<file path="config.mk">
export PLATFORM = asap7
export DESIGN_NAME = factorial_arbiter
export DESIGN_NICKNAME = d
export VERILOG_FILES = /design/src/rtl/factorial_arbiter.sv
export SDC_FILE = /design/constraint.sdc
export NUM_CORES = 1
export LEC_CHECK = 0
export BUFFER_PORTS_ARGS = -buffer_cell BUFx3_ASAP7_75t_R
export CAP_MARGIN = 20
export CORE_MARGIN = 2
export CORE_UTILIZATION = 58
export CORNER = BC
export DETAILED_ROUTE_END_ITERATION = 10
export PLACE_DENSITY = 0.92
export SLEW_MARGIN = 25
export SYNTH_ARGS = -nofsm -noshare
export SYNTH_HDL_FRONTEND = slang
export SYNTH_SLANG_ARGS = --single-unit
</file>
<file path="constraint.sdc">
# times in ps, capacitances in fF
create_clock -name clk -period 540 [get_ports clk]
set_input_delay 54 -clock clk [delete_from_list [all_inputs] [get_ports clk]]
set_output_delay 54 -clock clk [all_outputs]
set_load 2 [all_outputs]
</file>
<file path="src/rtl/factorial_arbiter.sv">
// Round-robin front end that time-shares one factorial engine among NUM_REQ
// requesters, with a watchdog that abandons jobs the engine never finishes.
module factorial_arbiter #(
  parameter int SIZE    = 8,
  parameter int NUM_REQ = 4,
  parameter int TIMEOUT = 255
) (
  input  logic                    clk,
  input  logic                    rst_n,
  input  logic [NUM_REQ-1:0]      req,
  input  logic [NUM_REQ*SIZE-1:0] req_n,
  output logic [NUM_REQ-1:0]      rsp_valid,
  output logic [SIZE-1:0]         rsp_result,
  output logic                    rsp_err,
  output logic [NUM_REQ-1:0]      grant,
  output logic                    core_go,
  output logic [SIZE-1:0]         core_n,
  input  logic                    core_done,
  input  logic [SIZE-1:0]         core_result,
  output logic [2:0]              curr_state
);

  localparam int IDXW = (NUM_REQ > 1) ? $clog2(NUM_REQ) : 1;
  localparam int WDW  = $clog2(TIMEOUT + 1);

  typedef enum logic [2:0] {
    IDLE    = 3'd0,
    LAUNCH  = 3'd1,
    BUSY    = 3'd2,
    DELIVER = 3'd3,
    GAP     = 3'd4
  } state_t;

  state_t              state_q, state_d;
  logic [IDXW-1:0]     ptr_q, ptr_d;
  logic [IDXW-1:0]     win_q, win_d;
  logic [WDW-1:0]      wd_q, wd_d;
  logic [NUM_REQ-1:0]  grant_q, grant_d;
  logic [NUM_REQ-1:0]  rsp_valid_q, rsp_valid_d;
  logic [SIZE-1:0]     core_n_q, core_n_d;
  logic [SIZE-1:0]     rsp_result_q, rsp_result_d;
  logic                rsp_err_q, rsp_err_d;
  logic                core_go_q, core_go_d;

  logic                pick_found;
  logic [IDXW-1:0]     pick_idx;
  logic [WDW-1:0]      wd_inc;

  function automatic logic [NUM_REQ-1:0] onehot(input logic [IDXW-1:0] idx);
    onehot      = '0;
    onehot[idx] = 1'b1;
  endfunction

  // Scan offsets from the largest down so the nearest set bit above ptr wins.
  always_comb begin
    int cand;
    pick_found = 1'b0;
    pick_idx   = '0;
    cand       = 0;
    for (int k = NUM_REQ - 1; k >= 0; k--) begin
      cand = int'(ptr_q) + k;
      if (cand >= NUM_REQ) cand = cand - NUM_REQ;
      if (req[cand[IDXW-1:0]]) begin
        pick_found = 1'b1;
        pick_idx   = cand[IDXW-1:0];
      end
    end
  end

  assign wd_inc = wd_q + 1'b1;

  always_comb begin
    state_d      = state_q;
    ptr_d        = ptr_q;
    win_d        = win_q;
    wd_d         = wd_q;
    grant_d      = grant_q;
    core_n_d     = core_n_q;
    rsp_result_d = rsp_result_q;
    rsp_err_d    = rsp_err_q;
    rsp_valid_d  = '0;
    core_go_d    = 1'b0;
    case (state_q)
      IDLE: begin
        if (pick_found) begin
          win_d     = pick_idx;
          grant_d   = onehot(pick_idx);
          core_n_d  = req_n[pick_idx*SIZE +: SIZE];
          core_go_d = 1'b1;
          state_d   = LAUNCH;
        end
      end
      LAUNCH: begin
        wd_d    = '0;
        state_d = BUSY;
      end
      BUSY: begin
        wd_d = wd_inc;
        // wd_q == 0 marks the first BUSY cycle, where done may still be stale.
        if (core_done && (wd_q != '0)) begin
          rsp_result_d = core_result;
          rsp_err_d    = 1'b0;
          rsp_valid_d  = onehot(win_q);
          state_d      = DELIVER;
        end else if (wd_inc == WDW'(TIMEOUT)) begin
          rsp_result_d = '0;
          rsp_err_d    = 1'b1;
          rsp_valid_d  = onehot(win_q);
          state_d      = DELIVER;
        end
      end
      DELIVER: begin
        ptr_d   = (win_q == IDXW'(NUM_REQ - 1)) ? '0 : win_q + 1'b1;
        grant_d = '0;
        state_d = GAP;
      end
      GAP: begin
        state_d = IDLE;
      end
      default: begin
        grant_d = '0;
        state_d = IDLE;
      end
    endcase
  end

  always_ff @(posedge clk or negedge rst_n) begin
    if (!rst_n) begin
      state_q      <= IDLE;
      ptr_q        <= '0;
      win_q        <= '0;
      wd_q         <= '0;
      grant_q      <= '0;
      rsp_valid_q  <= '0;
      core_n_q     <= '0;
      rsp_result_q <= '0;
      rsp_err_q    <= 1'b0;
      core_go_q    <= 1'b0;
    end else begin
      state_q      <= state_d;
      ptr_q        <= ptr_d;
      win_q        <= win_d;
      wd_q         <= wd_d;
      grant_q      <= grant_d;
      rsp_valid_q  <= rsp_valid_d;
      core_n_q     <= core_n_d;
      rsp_result_q <= rsp_result_d;
      rsp_err_q    <= rsp_err_d;
      core_go_q    <= core_go_d;
    end
  end

  assign rsp_valid  = rsp_valid_q;
  assign rsp_result = rsp_result_q;
  assign rsp_err    = rsp_err_q;
  assign grant      = grant_q;
  assign core_go    = core_go_q;
  assign core_n     = core_n_q;
  assign curr_state = state_q;

endmodule
</file>
==> results.sh, run 1 <==
export IMPL_critPathArrivalTime_ps=237
export IMPL_setup_viol=0
export IMPL_ant_nets=0
export IMPL_yosysTopAreaCell="DFFASRHQNx1"
export IMPL_synth_compound_area_frac=0.3184
export IMPL_grt_pass1_vias=2617
export IMPL_yosysWarnings=1
export IMPL_p_clk_frac=0.100
export IMPL_fillers=302
export IMPL_synth_seq_area_share=0.4307
export IMPL_clk_pin_slew_worst_paths_ps=30
export IMPL_design_area_um2=45.17
export IMPL_first_pass_iters=3
export IMPL_cp_start_kind="flip-flop"
export IMPL_clock_sinks=41
export IMPL_cp_top_family="compound AO/OA/AOI/OAI gates"
export IMPL_htreeDepth=2
export IMPL_synth_area_um2=36.09
export IMPL_final_layout_size_suffix_gt1_frac=0.4466
export IMPL_skew_ps=4.739
export IMPL_port_buffers=75
export IMPL_rsz0062_at_grt="no"
export IMPL_syn_inst=247
export IMPL_area_growth_pct=25.17
export IMPL_routed_wl_m4_um=90
export IMPL_power_switching_uw=254.9
export IMPL_grt_max_degree=42
export IMPL_synth_area_leaders="DFFASRHQNx1 43%, OA21x2 5.9%, AO31x2 5.2%, INVx1 5.1%, AO21x1 4.6%"
export IMPL_maxCapViolCount=0
export IMPL_timing_critical_path_buf_inv=0
export IMPL_holdBufCountCts=0
export IMPL_final_setup_tns_ps=0
export IMPL_synth_xor_area_share=0.008889
export IMPL_worstPathCellList="NAND2x2 > AO21x1 > OA21x2 > AO31x2 > AO221x2"
export IMPL_rrSetupSlack_ps=331
export IMPL_yosysMostFrequentCell="INVx1"
export IMPL_synth_common_cells="42 x INVx1, 41 x DFFASRHQNx1, 21 x OA21x2"
export IMPL_grt_use_total=0.07154
export IMPL_cts_resized=0
export IMPL_finalHoldViolCount=0
export IMPL_path_class="flip-flop to flip-flop"
export IMPL_fp_dieW_um=11.89
export IMPL_synthFlopType="DFFASRHQNx1"
export IMPL_crit_fanout=11
export IMPL_vdd_drop_max_v=0.003178
export IMPL_ys_seq_elements=41
export IMPL_ys_types=35
export IMPL_worst_pin_slew_ps=88.63
export IMPL_wl_per_cell_um=1.985
export IMPL_cts_setup_buffers=0
export IMPL_drc_errors=0
export IMPL_final_cells=412
export IMPL_die_area_um2=141.3
export IMPL_insertion_delay_ps=42
export IMPL_core_area_um2=59.19
export IMPL_combPwrFrac=0.576
export IMPL_power_density_nw_per_um2=13850
export IMPL_drv_slew=0
export IMPL_required_ps=568
export IMPL_cts_buffers=5
export IMPL_switching_share=0.4076
export IMPL_wl_m3_um=409
export IMPL_vias_per_cell=6.682
export IMPL_start_util=0.6096
export IMPL_max_slew_margin_rel=0.7230
export IMPL_period_minus_slack_ps=209.2
export IMPL_yosys_area_top_type_share=0.4307
export IMPL_n_antenna_cell=0
export IMPL_dp_cells=404
export IMPL_place_congestion=0.5854
export IMPL_wl_m2_um=231
export IMPL_synth_simple_area_share=0.1410
export IMPL_via_count=2753
export IMPL_period_share=0.3875
export IMPL_overflow=0
export IMPL_highest_layer="M5"
export IMPL_critPathCaptureType="flip-flop"
export IMPL_ctsLongestPathBuffers=2
export IMPL_status="completed"
export IMPL_p_int_uw=370.5
export IMPL_power_leakage_uw=0.02170
export IMPL_grt_first_pass_wirelength_um=1289
export IMPL_nets=402
export IMPL_syn_area_per_cell_um2=0.1461
export IMPL_place_hpwl_um=662.3
export IMPL_critical_path_max_stage_delay_ps=65
export IMPL_worst_hold_path_type="input pin to async pin"
export IMPL_cts_tree="done"
export IMPL_max_freq_ghz=4.779
export IMPL_slowest_stage="DFFASRHQNx1"
export IMPL_placed_cell_area_um2=44.47
export IMPL_rows=28
export IMPL_cts_root_buf="BUFx2"
export IMPL_seqPwrFrac=0.324
export IMPL_synth_comb_area_leader="compound AO/OA/AOI/OAI gates"
export IMPL_wl_um=818
export IMPL_synthAdderAreaFrac=0.003636
export IMPL_die_height_um=11.89
export IMPL_drt_initial_drc_count=152
export IMPL_ios=76
export IMPL_async_flop_share=1.000
[through the flow]
| stage | worst slack [ps] | utilization | hold slack (ps) | total power (uW) |
|---|---|---|---|---|
| 2_1_floorplan | 350.0 | - | 36.87 | 501.4 |
| 6_report | 330.8 | 0.7631 | 20.50 | 625.5 |
| 4_1_cts | 331.3 | 0.7631 | 21.43 | 627.2 |
| 5_1_grt | 325.8 | 0.7631 | 19.03 | 648.5 |
| 3_5_place_dp | 323.2 | 0.7512 | 39.39 | 566.5 |
| 3_3_place_gp | 326.7 | 0.7512 | 38.71 | 559.6 |
[cell families after synthesis]
group | count (synthesis)
buffers and inverters | 57
DFF | 41
xor gates and xnor gates | 2
and+or+nand+nor | 53
adders and majority gates | 1
other | 1
AOI/OAI and AO/OA | 92
[metal layers]
| layer | up-vias | global-route usage |
|---|---|---|
| M4 | 64 | 0.02672 |
| M2 | 1455 | 0.1302 |
| M5 | 0 | 0.04545 |
| M1 | 1030 | - |
| M7 | - | 0 |
| M3 | 204 | 0.1484 |
| M6 | 0 | 0 |
[power groups by stage]
stage,registers (uW),logic [uW],clock network (uW)
finish,203,360,62.7
global route,206,377,65.9
CTS,202,362,63.1
detailed placement,206,361,0
global placement,205,355,0
floorplan,185,317,0
[sequential cells by signal, summed over array words and instances, names as in the netlist]
name / flops
core_n: 8
rsp_err: 1
wd_q: 8
core_go: 1
win_q: 2
curr_state: 3
ptr_q: 2
grant: 4
rsp_valid: 4
rsp_result: 8
[path summary, 6_finish.rpt]
| kind | start | endpoint | depth (start not counted) |
|---|---|---|---|
| setup / recovery | ptr_q[0]$_DFFE_PN0P_ | core_n[4]$_DFFE_PN0P_ | 5 |
| hold / removal | rst_n | rsp_result[7]$_DFFE_PN0P_ | 1 |
| setup reg to reg | ptr_q[0]$_DFFE_PN0P_ | core_n[4]$_DFFE_PN0P_ | 5 |
| hold reg to reg | grant[0]$_DFFE_PN0P_ | grant[0]$_DFFE_PN0P_ | 1 |
| max in group asynchronous | rst_n | ptr_q[1]$_DFFE_PN0P_ | 1 |
| min in group clk | core_result[2] | rsp_result[2]$_DFFE_PN0P_ | 2 |
[final cells by class]
| class | count | area [um^2] | share of cell area |
|---|---|---|---|
| Tie cell | 41 | 1.793 | 0.03970 |
| Multi-Input combinational cell | 148 | 17.03 | 0.3770 |
| Clock inverter | 2 | 0.1604 | 0.003551 |
| Inverter | 43 | 1.910 | 0.04229 |
| Tap cell | 56 | 1.633 | 0.03615 |
| Timing Repair Buffer | 75 | 6.561 | 0.1453 |
| Sequential cell | 41 | 15.54 | 0.3441 |
| Clock buffer | 6 | 0.5395 | 0.01194 |
[layout by cell type (no fill, tap or decap), types with 4 or more instances in the layout]
master        n
OA211x2      13
NOR2x1        5
OR3x1         8
AO31x2        8
BUFx3        75
OR4x1         4
AND2x2       10
AO22x1        8
BUFx2         5
OAI21x1       9
INVx1        42
OR2x2         4
AO221x2       6
TIEHIx1      41
AND3x1        4
DFFASRHQNx1  41
OA21x2       21
NAND2x1       8
AO21x1       19
[worst reg2reg max path, delay by kind of cell, from the launching register on]
kind	cells	stage delay (ps)
flip-flops	1	65
AND/OR/NAND/NOR	1	18
AO/OA/AOI/OAI	4	114
Note: power is estimated with default switching activity, not from simulation.
==> run 2, diff against run 1 <==
--- a/config.mk
+++ b/config.mk
@@ -5,13 +5,14 @@
 export SDC_FILE = /design/constraint.sdc
 export NUM_CORES = 1
 export LEC_CHECK = 0
+export ABC_AREA = 1
 export BUFFER_PORTS_ARGS = -buffer_cell BUFx3_ASAP7_75t_R
 export CAP_MARGIN = 20
 export CORE_MARGIN = 2
-export CORE_UTILIZATION = 58
+export CORE_UTILIZATION = 50
 export CORNER = BC
 export DETAILED_ROUTE_END_ITERATION = 10
-export PLACE_DENSITY = 0.92
+export PLACE_DENSITY = 0.84
 export SLEW_MARGIN = 25
 export SYNTH_ARGS = -nofsm -noshare
 export SYNTH_HDL_FRONTEND = slang
==> constraint.sdc (replaced) <==
# times in ps, capacitances in fF
create_clock -name clk -period 180 [get_ports clk]
set_input_delay 18 -clock clk [delete_from_list [all_inputs] [get_ports clk]]
set_output_delay 18 -clock clk [all_outputs]
set_load 2 [all_outputs]
==> results.sh, run 2 <==
export IMPL_status="complete, but fails checks"
export IMPL_violations="negative setup slack"
export IMPL_place_congestion=0.5461
export IMPL_synth_area_leaders="DFFASRHQNx1 37%, OAI21x1 9.2%, AOI21x1 6.4%, INVx1 6.4%, NAND3x1 5.7%"
export IMPL_setup_viol=30
export IMPL_syn_area_per_cell_um2=0.1339
export IMPL_die_area_um2=173.1
export IMPL_cp_start_kind="flip-flop"
export IMPL_ys_seq_elements=41
export IMPL_seqPwrFrac=0.187
export IMPL_port_buffers=75
export IMPL_p_clk_frac=0.058
export IMPL_start_util=0.5186
export IMPL_final_cell_mix="118 x BUFx3, 59 x INVx1, 44 x BUFx2"
export IMPL_rr_worst_depth=11
export IMPL_fin_util=0.7462
export IMPL_rsz0062_at_grt="yes"
export IMPL_skew_ps=3.834
export IMPL_drc_errors=0
export IMPL_path_class="flip-flop to flip-flop"
export IMPL_drt_initial_drc_count=56
export IMPL_final_setup_tns_ps=-1017
export IMPL_first_pass_iters=4
export IMPL_yosysTopAreaCell="DFFASRHQNx1"
export IMPL_reg2reg_to="core_n[0]$_DFFE_PN0P_"
export IMPL_power_density_nw_per_um2=50660
export IMPL_fillers=400
export IMPL_power_leakage_uw=0.03396
export IMPL_ant_nets=0
export IMPL_wl_per_cell_um=1.776
export IMPL_clock_sinks=41
export IMPL_crit_fanout=6
export IMPL_cp_startpoint="ptr_q[0]$_DFFE_PN0P_"
export IMPL_worst_pin_slew_ps=90.28
export IMPL_core_area_um2=80.83
export IMPL_rows=33
export IMPL_critPathArrivalTime_ps=260
export IMPL_placed_cell_area_um2=54.89
export IMPL_vias_per_cell=5.837
export IMPL_yosys_area_top_type_share=0.3708
export IMPL_switching_share=0.4847
export IMPL_rrSetupSlack_ps=-52
export IMPL_ios=76
export IMPL_mostFrequentLayoutCell="BUFx3"
export IMPL_critPathCaptureType="flip-flop"
export IMPL_overflow=0
export IMPL_via_count=3438
export IMPL_final_layout_size_suffix_gt1_frac=0.4226
export IMPL_cts_tree="done"
export IMPL_grt_max_degree=29
export IMPL_ctsLongestPathBuffers=2
export IMPL_max_slew_margin_rel=0.7179
export IMPL_worstSetupEndpoint="core_n[0]$_DFFE_PN0P_"
export IMPL_drv_slew=0
export IMPL_required_ps=207
export IMPL_die_height_um=13.16
export IMPL_worst_hold_path_type="input pin to flip-flop"
export IMPL_place_hpwl_um=752.6
export IMPL_finalHoldViolCount=0
export IMPL_synthFlopType="DFFASRHQNx1"
export IMPL_combPwrFrac=0.755
export IMPL_grt_use_total=0.07294
export IMPL_ys_types=32
export IMPL_async_flop_share=1.000
export IMPL_syn_inst=313
export IMPL_synth_seq_area_share=0.3708
export IMPL_n_antenna_cell=0
export IMPL_wl_um=1046
export IMPL_p_int_uw=1574
export IMPL_yosysMostFrequentCell="INVx1"
export IMPL_cts_buffers=5
export IMPL_insertion_delay_ps=41
export IMPL_max_freq_ghz=4.303
export IMPL_maxCapViolCount=0
export IMPL_fin_ws_ps=-52.41
export IMPL_htreeDepth=2
export IMPL_grt_pass1_vias=3377
export IMPL_yosysWarnings=1
export IMPL_synth_area_um2=41.92
export IMPL_clk_pin_slew_worst_paths_ps=30
export IMPL_period_minus_slack_ps=232.4
export IMPL_design_area_um2=60.32
export IMPL_vdd_drop_max_v=0.01590
export IMPL_grt_first_pass_wirelength_um=1678
export IMPL_period_share=1.291
export IMPL_cts_root_buf="BUFx2"
export IMPL_synth_common_cells="61 x INVx1, 41 x DFFASRHQNx1, 33 x OAI21x1"
export IMPL_reg2reg_from="ptr_q[0]$_DFFE_PN0P_"
export IMPL_area_growth_pct=43.90
export IMPL_fp_dieW_um=13.16
export IMPL_power_switching_uw=1481
export IMPL_nets=569
run 2: changes by cell type after synthesis, sizes merged, moves of 6 or more:
cell	change
AND3	+6
AO221	-7
AO31	-8
AOI21	+23
INV	+20
NAND2	+21
NAND3	+15
NOR2	+23
OA21	-19
OA211	-13
OAI21	+24
OR3	-8
run 2: cell type report:
cell class                      instances  area (um^2)  area share
Clock buffer                            5       0.3645    0.006043
Clock inverter                          3       0.2479    0.004109
Inverter                               63        2.858     0.04738
Multi-Input combinational cell        197        22.26      0.3691
Sequential cell                        41        15.54      0.2577
Tap cell                               66        1.925     0.03191
Tie cell                               41        1.793     0.02973
Timing Repair Buffer                  173        15.32      0.2540
run 2: worst min-delay path by stage:
stage                   start                        end  cells after the start
2_1_floorplan           rst_n          core_go$_DFF_PN0_                      0
3_3_place_gp   core_result[2]  rsp_result[2]$_DFFE_PN0P_                      3
3_5_place_dp   core_result[6]  rsp_result[6]$_DFFE_PN0P_                      3
4_1_cts              req_n[1]      core_n[1]$_DFFE_PN0P_                      5
5_1_grt              req_n[1]      core_n[1]$_DFFE_PN0P_                      5
6_report             req_n[0]      core_n[0]$_DFFE_PN0P_                      5
run 2: what timing repair did:
action                                  CTS  global route
gates resized for setup                  10             5
endpoints found under the setup margin   30            30
pin swaps                                10             6
cloned                                    3             1
hold buffers                             38             0
endpoints found under the hold margin    57             0
setup buffers                             9             3
run 2: power by group through the flow:
stage	clock [uW]	combinational, uW	sequential, uW
4_1_cts	180	2270	571
2_1_floorplan	0	1670	582
3_3_place_gp	0	2080	584
5_1_grt	188	2410	578
3_5_place_dp	0	2100	587
6_report	177	2310	571
run 2: kinds of logic after synthesis:
kind of cell | synth area share
buffers and inverters | 0.1141
AND/OR/NAND/NOR | 0.2748
flip-flops | 0.3708
other | 0.001043
XOR/XNOR | 0.01948
AO/OA/AOI/OAI | 0.2198
run 2: worst max-delay path, stage by stage, from the launching register on:
cell	delay, ps
DFFASRHQNx1	49
BUFx6f	20
NAND2x1	18
AOI21x1	14
NOR2x1	15
INVx1	9
AOI21x1	16
NAND2x2	15
NAND2x2	19
AND2x2	21
AOI21x1	9
AOI21x1	8
run 2: per-stage QoR:
stage	instances	setup slack, ps	total power, uW	hold WS [ps]
final	589	-52.41	3056	5.857
after global routing	589	-60.00	3172	3.865
after CTS	585	-49.89	3026	4.164
after detailed placement	527	-48.82	2691	32.74
after global placement	527	-44.63	2660	32.52
after floorplan	353	-65.64	2256	1.097
run 2: per-layer routing:
| metal | up-vias | global-route usage | routed length, um |
|---|---|---|---|
| M4 | 39 | 0.03351 | 124 |
| M5 | 0 | 0.02027 | 36 |
| M3 | 209 | 0.1599 | 547 |
| M2 | 1812 | 0.1389 | 338 |
| M7 | - | 0 | 0 |
| M1 | 1378 | - | - |
| M6 | 0 | 0 | 0 |
==> run 3, diff against run 2 <==
--- a/config.mk
+++ b/config.mk
@@ -12,7 +12,8 @@
 export CORE_UTILIZATION = 50
 export CORNER = BC
 export DETAILED_ROUTE_END_ITERATION = 10
-export PLACE_DENSITY = 0.84
+export PLACE_DENSITY_LB_ADDON = 0.08
+export REMOVE_ABC_BUFFERS = 1
 export SLEW_MARGIN = 25
 export SYNTH_ARGS = -nofsm -noshare
 export SYNTH_HDL_FRONTEND = slang
==> results.sh, run 3 (synthesis results as in run 2) <==
export IMPL_status="complete, but fails checks"
export IMPL_violations="negative setup slack"
export IMPL_drc_errors=0
export IMPL_grt_max_degree=35
export IMPL_rrSetupSlack_ps=-53
export IMPL_fin_ws_ps=-53.47
export IMPL_nets=555
export IMPL_combPwrFrac=0.755
export IMPL_crit_fanout=7
export IMPL_reg2reg_to="core_n[4]$_DFFE_PN0P_"
export IMPL_setup_viol=30
export IMPL_power_density_nw_per_um2=51880
export IMPL_dp_cells=524
export IMPL_htreeDepth=2
export IMPL_critPathCaptureType="flip-flop"
export IMPL_ant_nets=0
export IMPL_final_layout_size_suffix_gt1_frac=0.4134
export IMPL_via_count=3283
export IMPL_grt_pass1_vias=3209
export IMPL_cts_buffers=5
export IMPL_cp_start_kind="flip-flop"
export IMPL_worst_hold_path_type="input pin to flip-flop"
export IMPL_clock_sinks=41
export IMPL_core_area_um2=80.83
export IMPL_vdd_drop_max_v=0.01764
export IMPL_required_ps=206
export IMPL_max_slew_margin_rel=0.7459
export IMPL_seqPwrFrac=0.184
export IMPL_reg2reg_from="ptr_q[0]$_DFFE_PN0P_"
export IMPL_cp_startpoint="ptr_q[0]$_DFFE_PN0P_"
export IMPL_mostFrequentLayoutCell="BUFx3"
export IMPL_worstSetupEndpoint="core_n[4]$_DFFE_PN0P_"
export IMPL_critPathArrivalTime_ps=260
export IMPL_rsz0062_at_grt="yes"
export IMPL_cts_root_buf="BUFx2"
export IMPL_die_height_um=13.16
export IMPL_drt_initial_drc_count=75
export IMPL_grt_use_total=0.06544
export IMPL_period_minus_slack_ps=233.5
export IMPL_p_clk_frac=0.061
export IMPL_wl_per_cell_um=1.611
export IMPL_port_buffers=75
export IMPL_period_share=1.297
export IMPL_rows=33
export IMPL_switching_share=0.4728
export IMPL_rr_worst_depth=13
export IMPL_maxCapViolCount=0
export IMPL_die_area_um2=173.1
export IMPL_clk_pin_slew_worst_paths_ps=26
export IMPL_grt_first_pass_wirelength_um=1535
export IMPL_area_growth_pct=42.92
export IMPL_power_switching_uw=1470
export IMPL_place_congestion=0.5476
export IMPL_final_cells=574
export IMPL_ios=76
export IMPL_max_freq_ghz=4.283
export IMPL_overflow=0
export IMPL_skew_ps=4.021
export IMPL_power_total_uw=3108
export IMPL_place_hpwl_um=725
export IMPL_path_class="flip-flop to flip-flop"
export IMPL_start_util=0.5186
export IMPL_cts_tree="done"
export IMPL_first_pass_iters=4
export IMPL_vias_per_cell=5.720
export IMPL_p_int_uw=1639
export IMPL_n_antenna_cell=0
export IMPL_final_cell_mix="113 x BUFx3, 60 x INVx1, 41 x DFFASRHQNx1, 41 x TIEHIx1, 36 x BUFx2"
export IMPL_worst_pin_slew_ps=81.33
export IMPL_finalHoldViolCount=0
export IMPL_wl_um=925
export IMPL_drv_slew=0
export IMPL_insertion_delay_ps=40
export IMPL_ctsLongestPathBuffers=2
export IMPL_power_leakage_uw=0.03393
export IMPL_fp_dieW_um=13.16
-- run 3: per-layer routing --
metal,track usage,wire length (um),vias up
M2,0.1336,335,1744
M1,-,-,1347
M7,0,0,-
M3,0.1370,470,154
M4,0.02699,85,38
M5,0.01981,33,0
M6,0,0,0
-- run 3: how the worst min path moves through the flow --
| stage | startpoint | to | cells past startpoint |
|---|---|---|---|
| finish | req_n[26] | core_n[2]$_DFFE_PN0P_ | 5 |
| global route | req_n[8] | core_n[0]$_DFFE_PN0P_ | 4 |
| floorplan | rst_n | core_go$_DFF_PN0_ | 0 |
| CTS | core_result[2] | rsp_result[2]$_DFFE_PN0P_ | 4 |
| global placement | core_result[7] | rsp_result[7]$_DFFE_PN0P_ | 3 |
| detailed placement | core_result[6] | rsp_result[6]$_DFFE_PN0P_ | 3 |
-- run 3: worst max-delay path: stages, from the launching register on --
cell         delay [ps]
DFFASRHQNx1          50
BUFx6f               20
INVx6                 9
NAND2x2               8
AOI21x1              12
NOR2x1               16
INVx1                11
AOI21x1              13
NOR2x1               18
BUFx6f               19
OAI21x1              10
AOI21x1              10
OAI21x1              11
NAND2x2              10
-- run 3: power by group through the flow --
stage / clock network [uW] / logic [uW] / registers [uW]
3_5_place_dp: 0 / 2130 / 580
3_3_place_gp: 0 / 2120 / 577
5_1_grt: 202 / 2450 / 578
4_1_cts: 192 / 2300 / 571
2_1_floorplan: 0 / 1430 / 603
6_report: 190 / 2350 / 570
-- run 3: layout make-up --
type	instances	area, um^2
multi-input combinational	196	22.63
fill	423	20.92
sequential	41	15.54
timing repair buffer	160	14.48
inverter	63	2.872
tap	66	1.925
tie	41	1.793
clock buffer	6	0.5978
clock inverter	1	0.07290
-- run 3: repair_timing --
| item | CTS | global route |
|---|---|---|
| cloned | 2 | 1 |
| setup buffers | 6 | 5 |
| pin swaps | 23 | 13 |
| hold endpoints to repair | 54 | 7 |
| hold buffers | 24 | 7 |
| resized for setup | 25 | 7 |
| endpoints found under the setup margin | 30 | 30 |
-- run 3: through the flow --
stage	hold slack (ps)	utilization	setup WS, ps	setup TNS, ps	area [um^2]
global route	0.05744	0.7412	-62.41	-1289	59.91
global placement	32.54	0.6742	-48.10	-1026	54.50
detailed placement	32.86	0.6742	-50.87	-1079	54.50
CTS	0.05135	0.7258	-50.45	-1009	58.67
finish	1.355	0.7412	-53.47	-1052	59.91
floorplan	1.097	-	-105.7	-1948	41.70
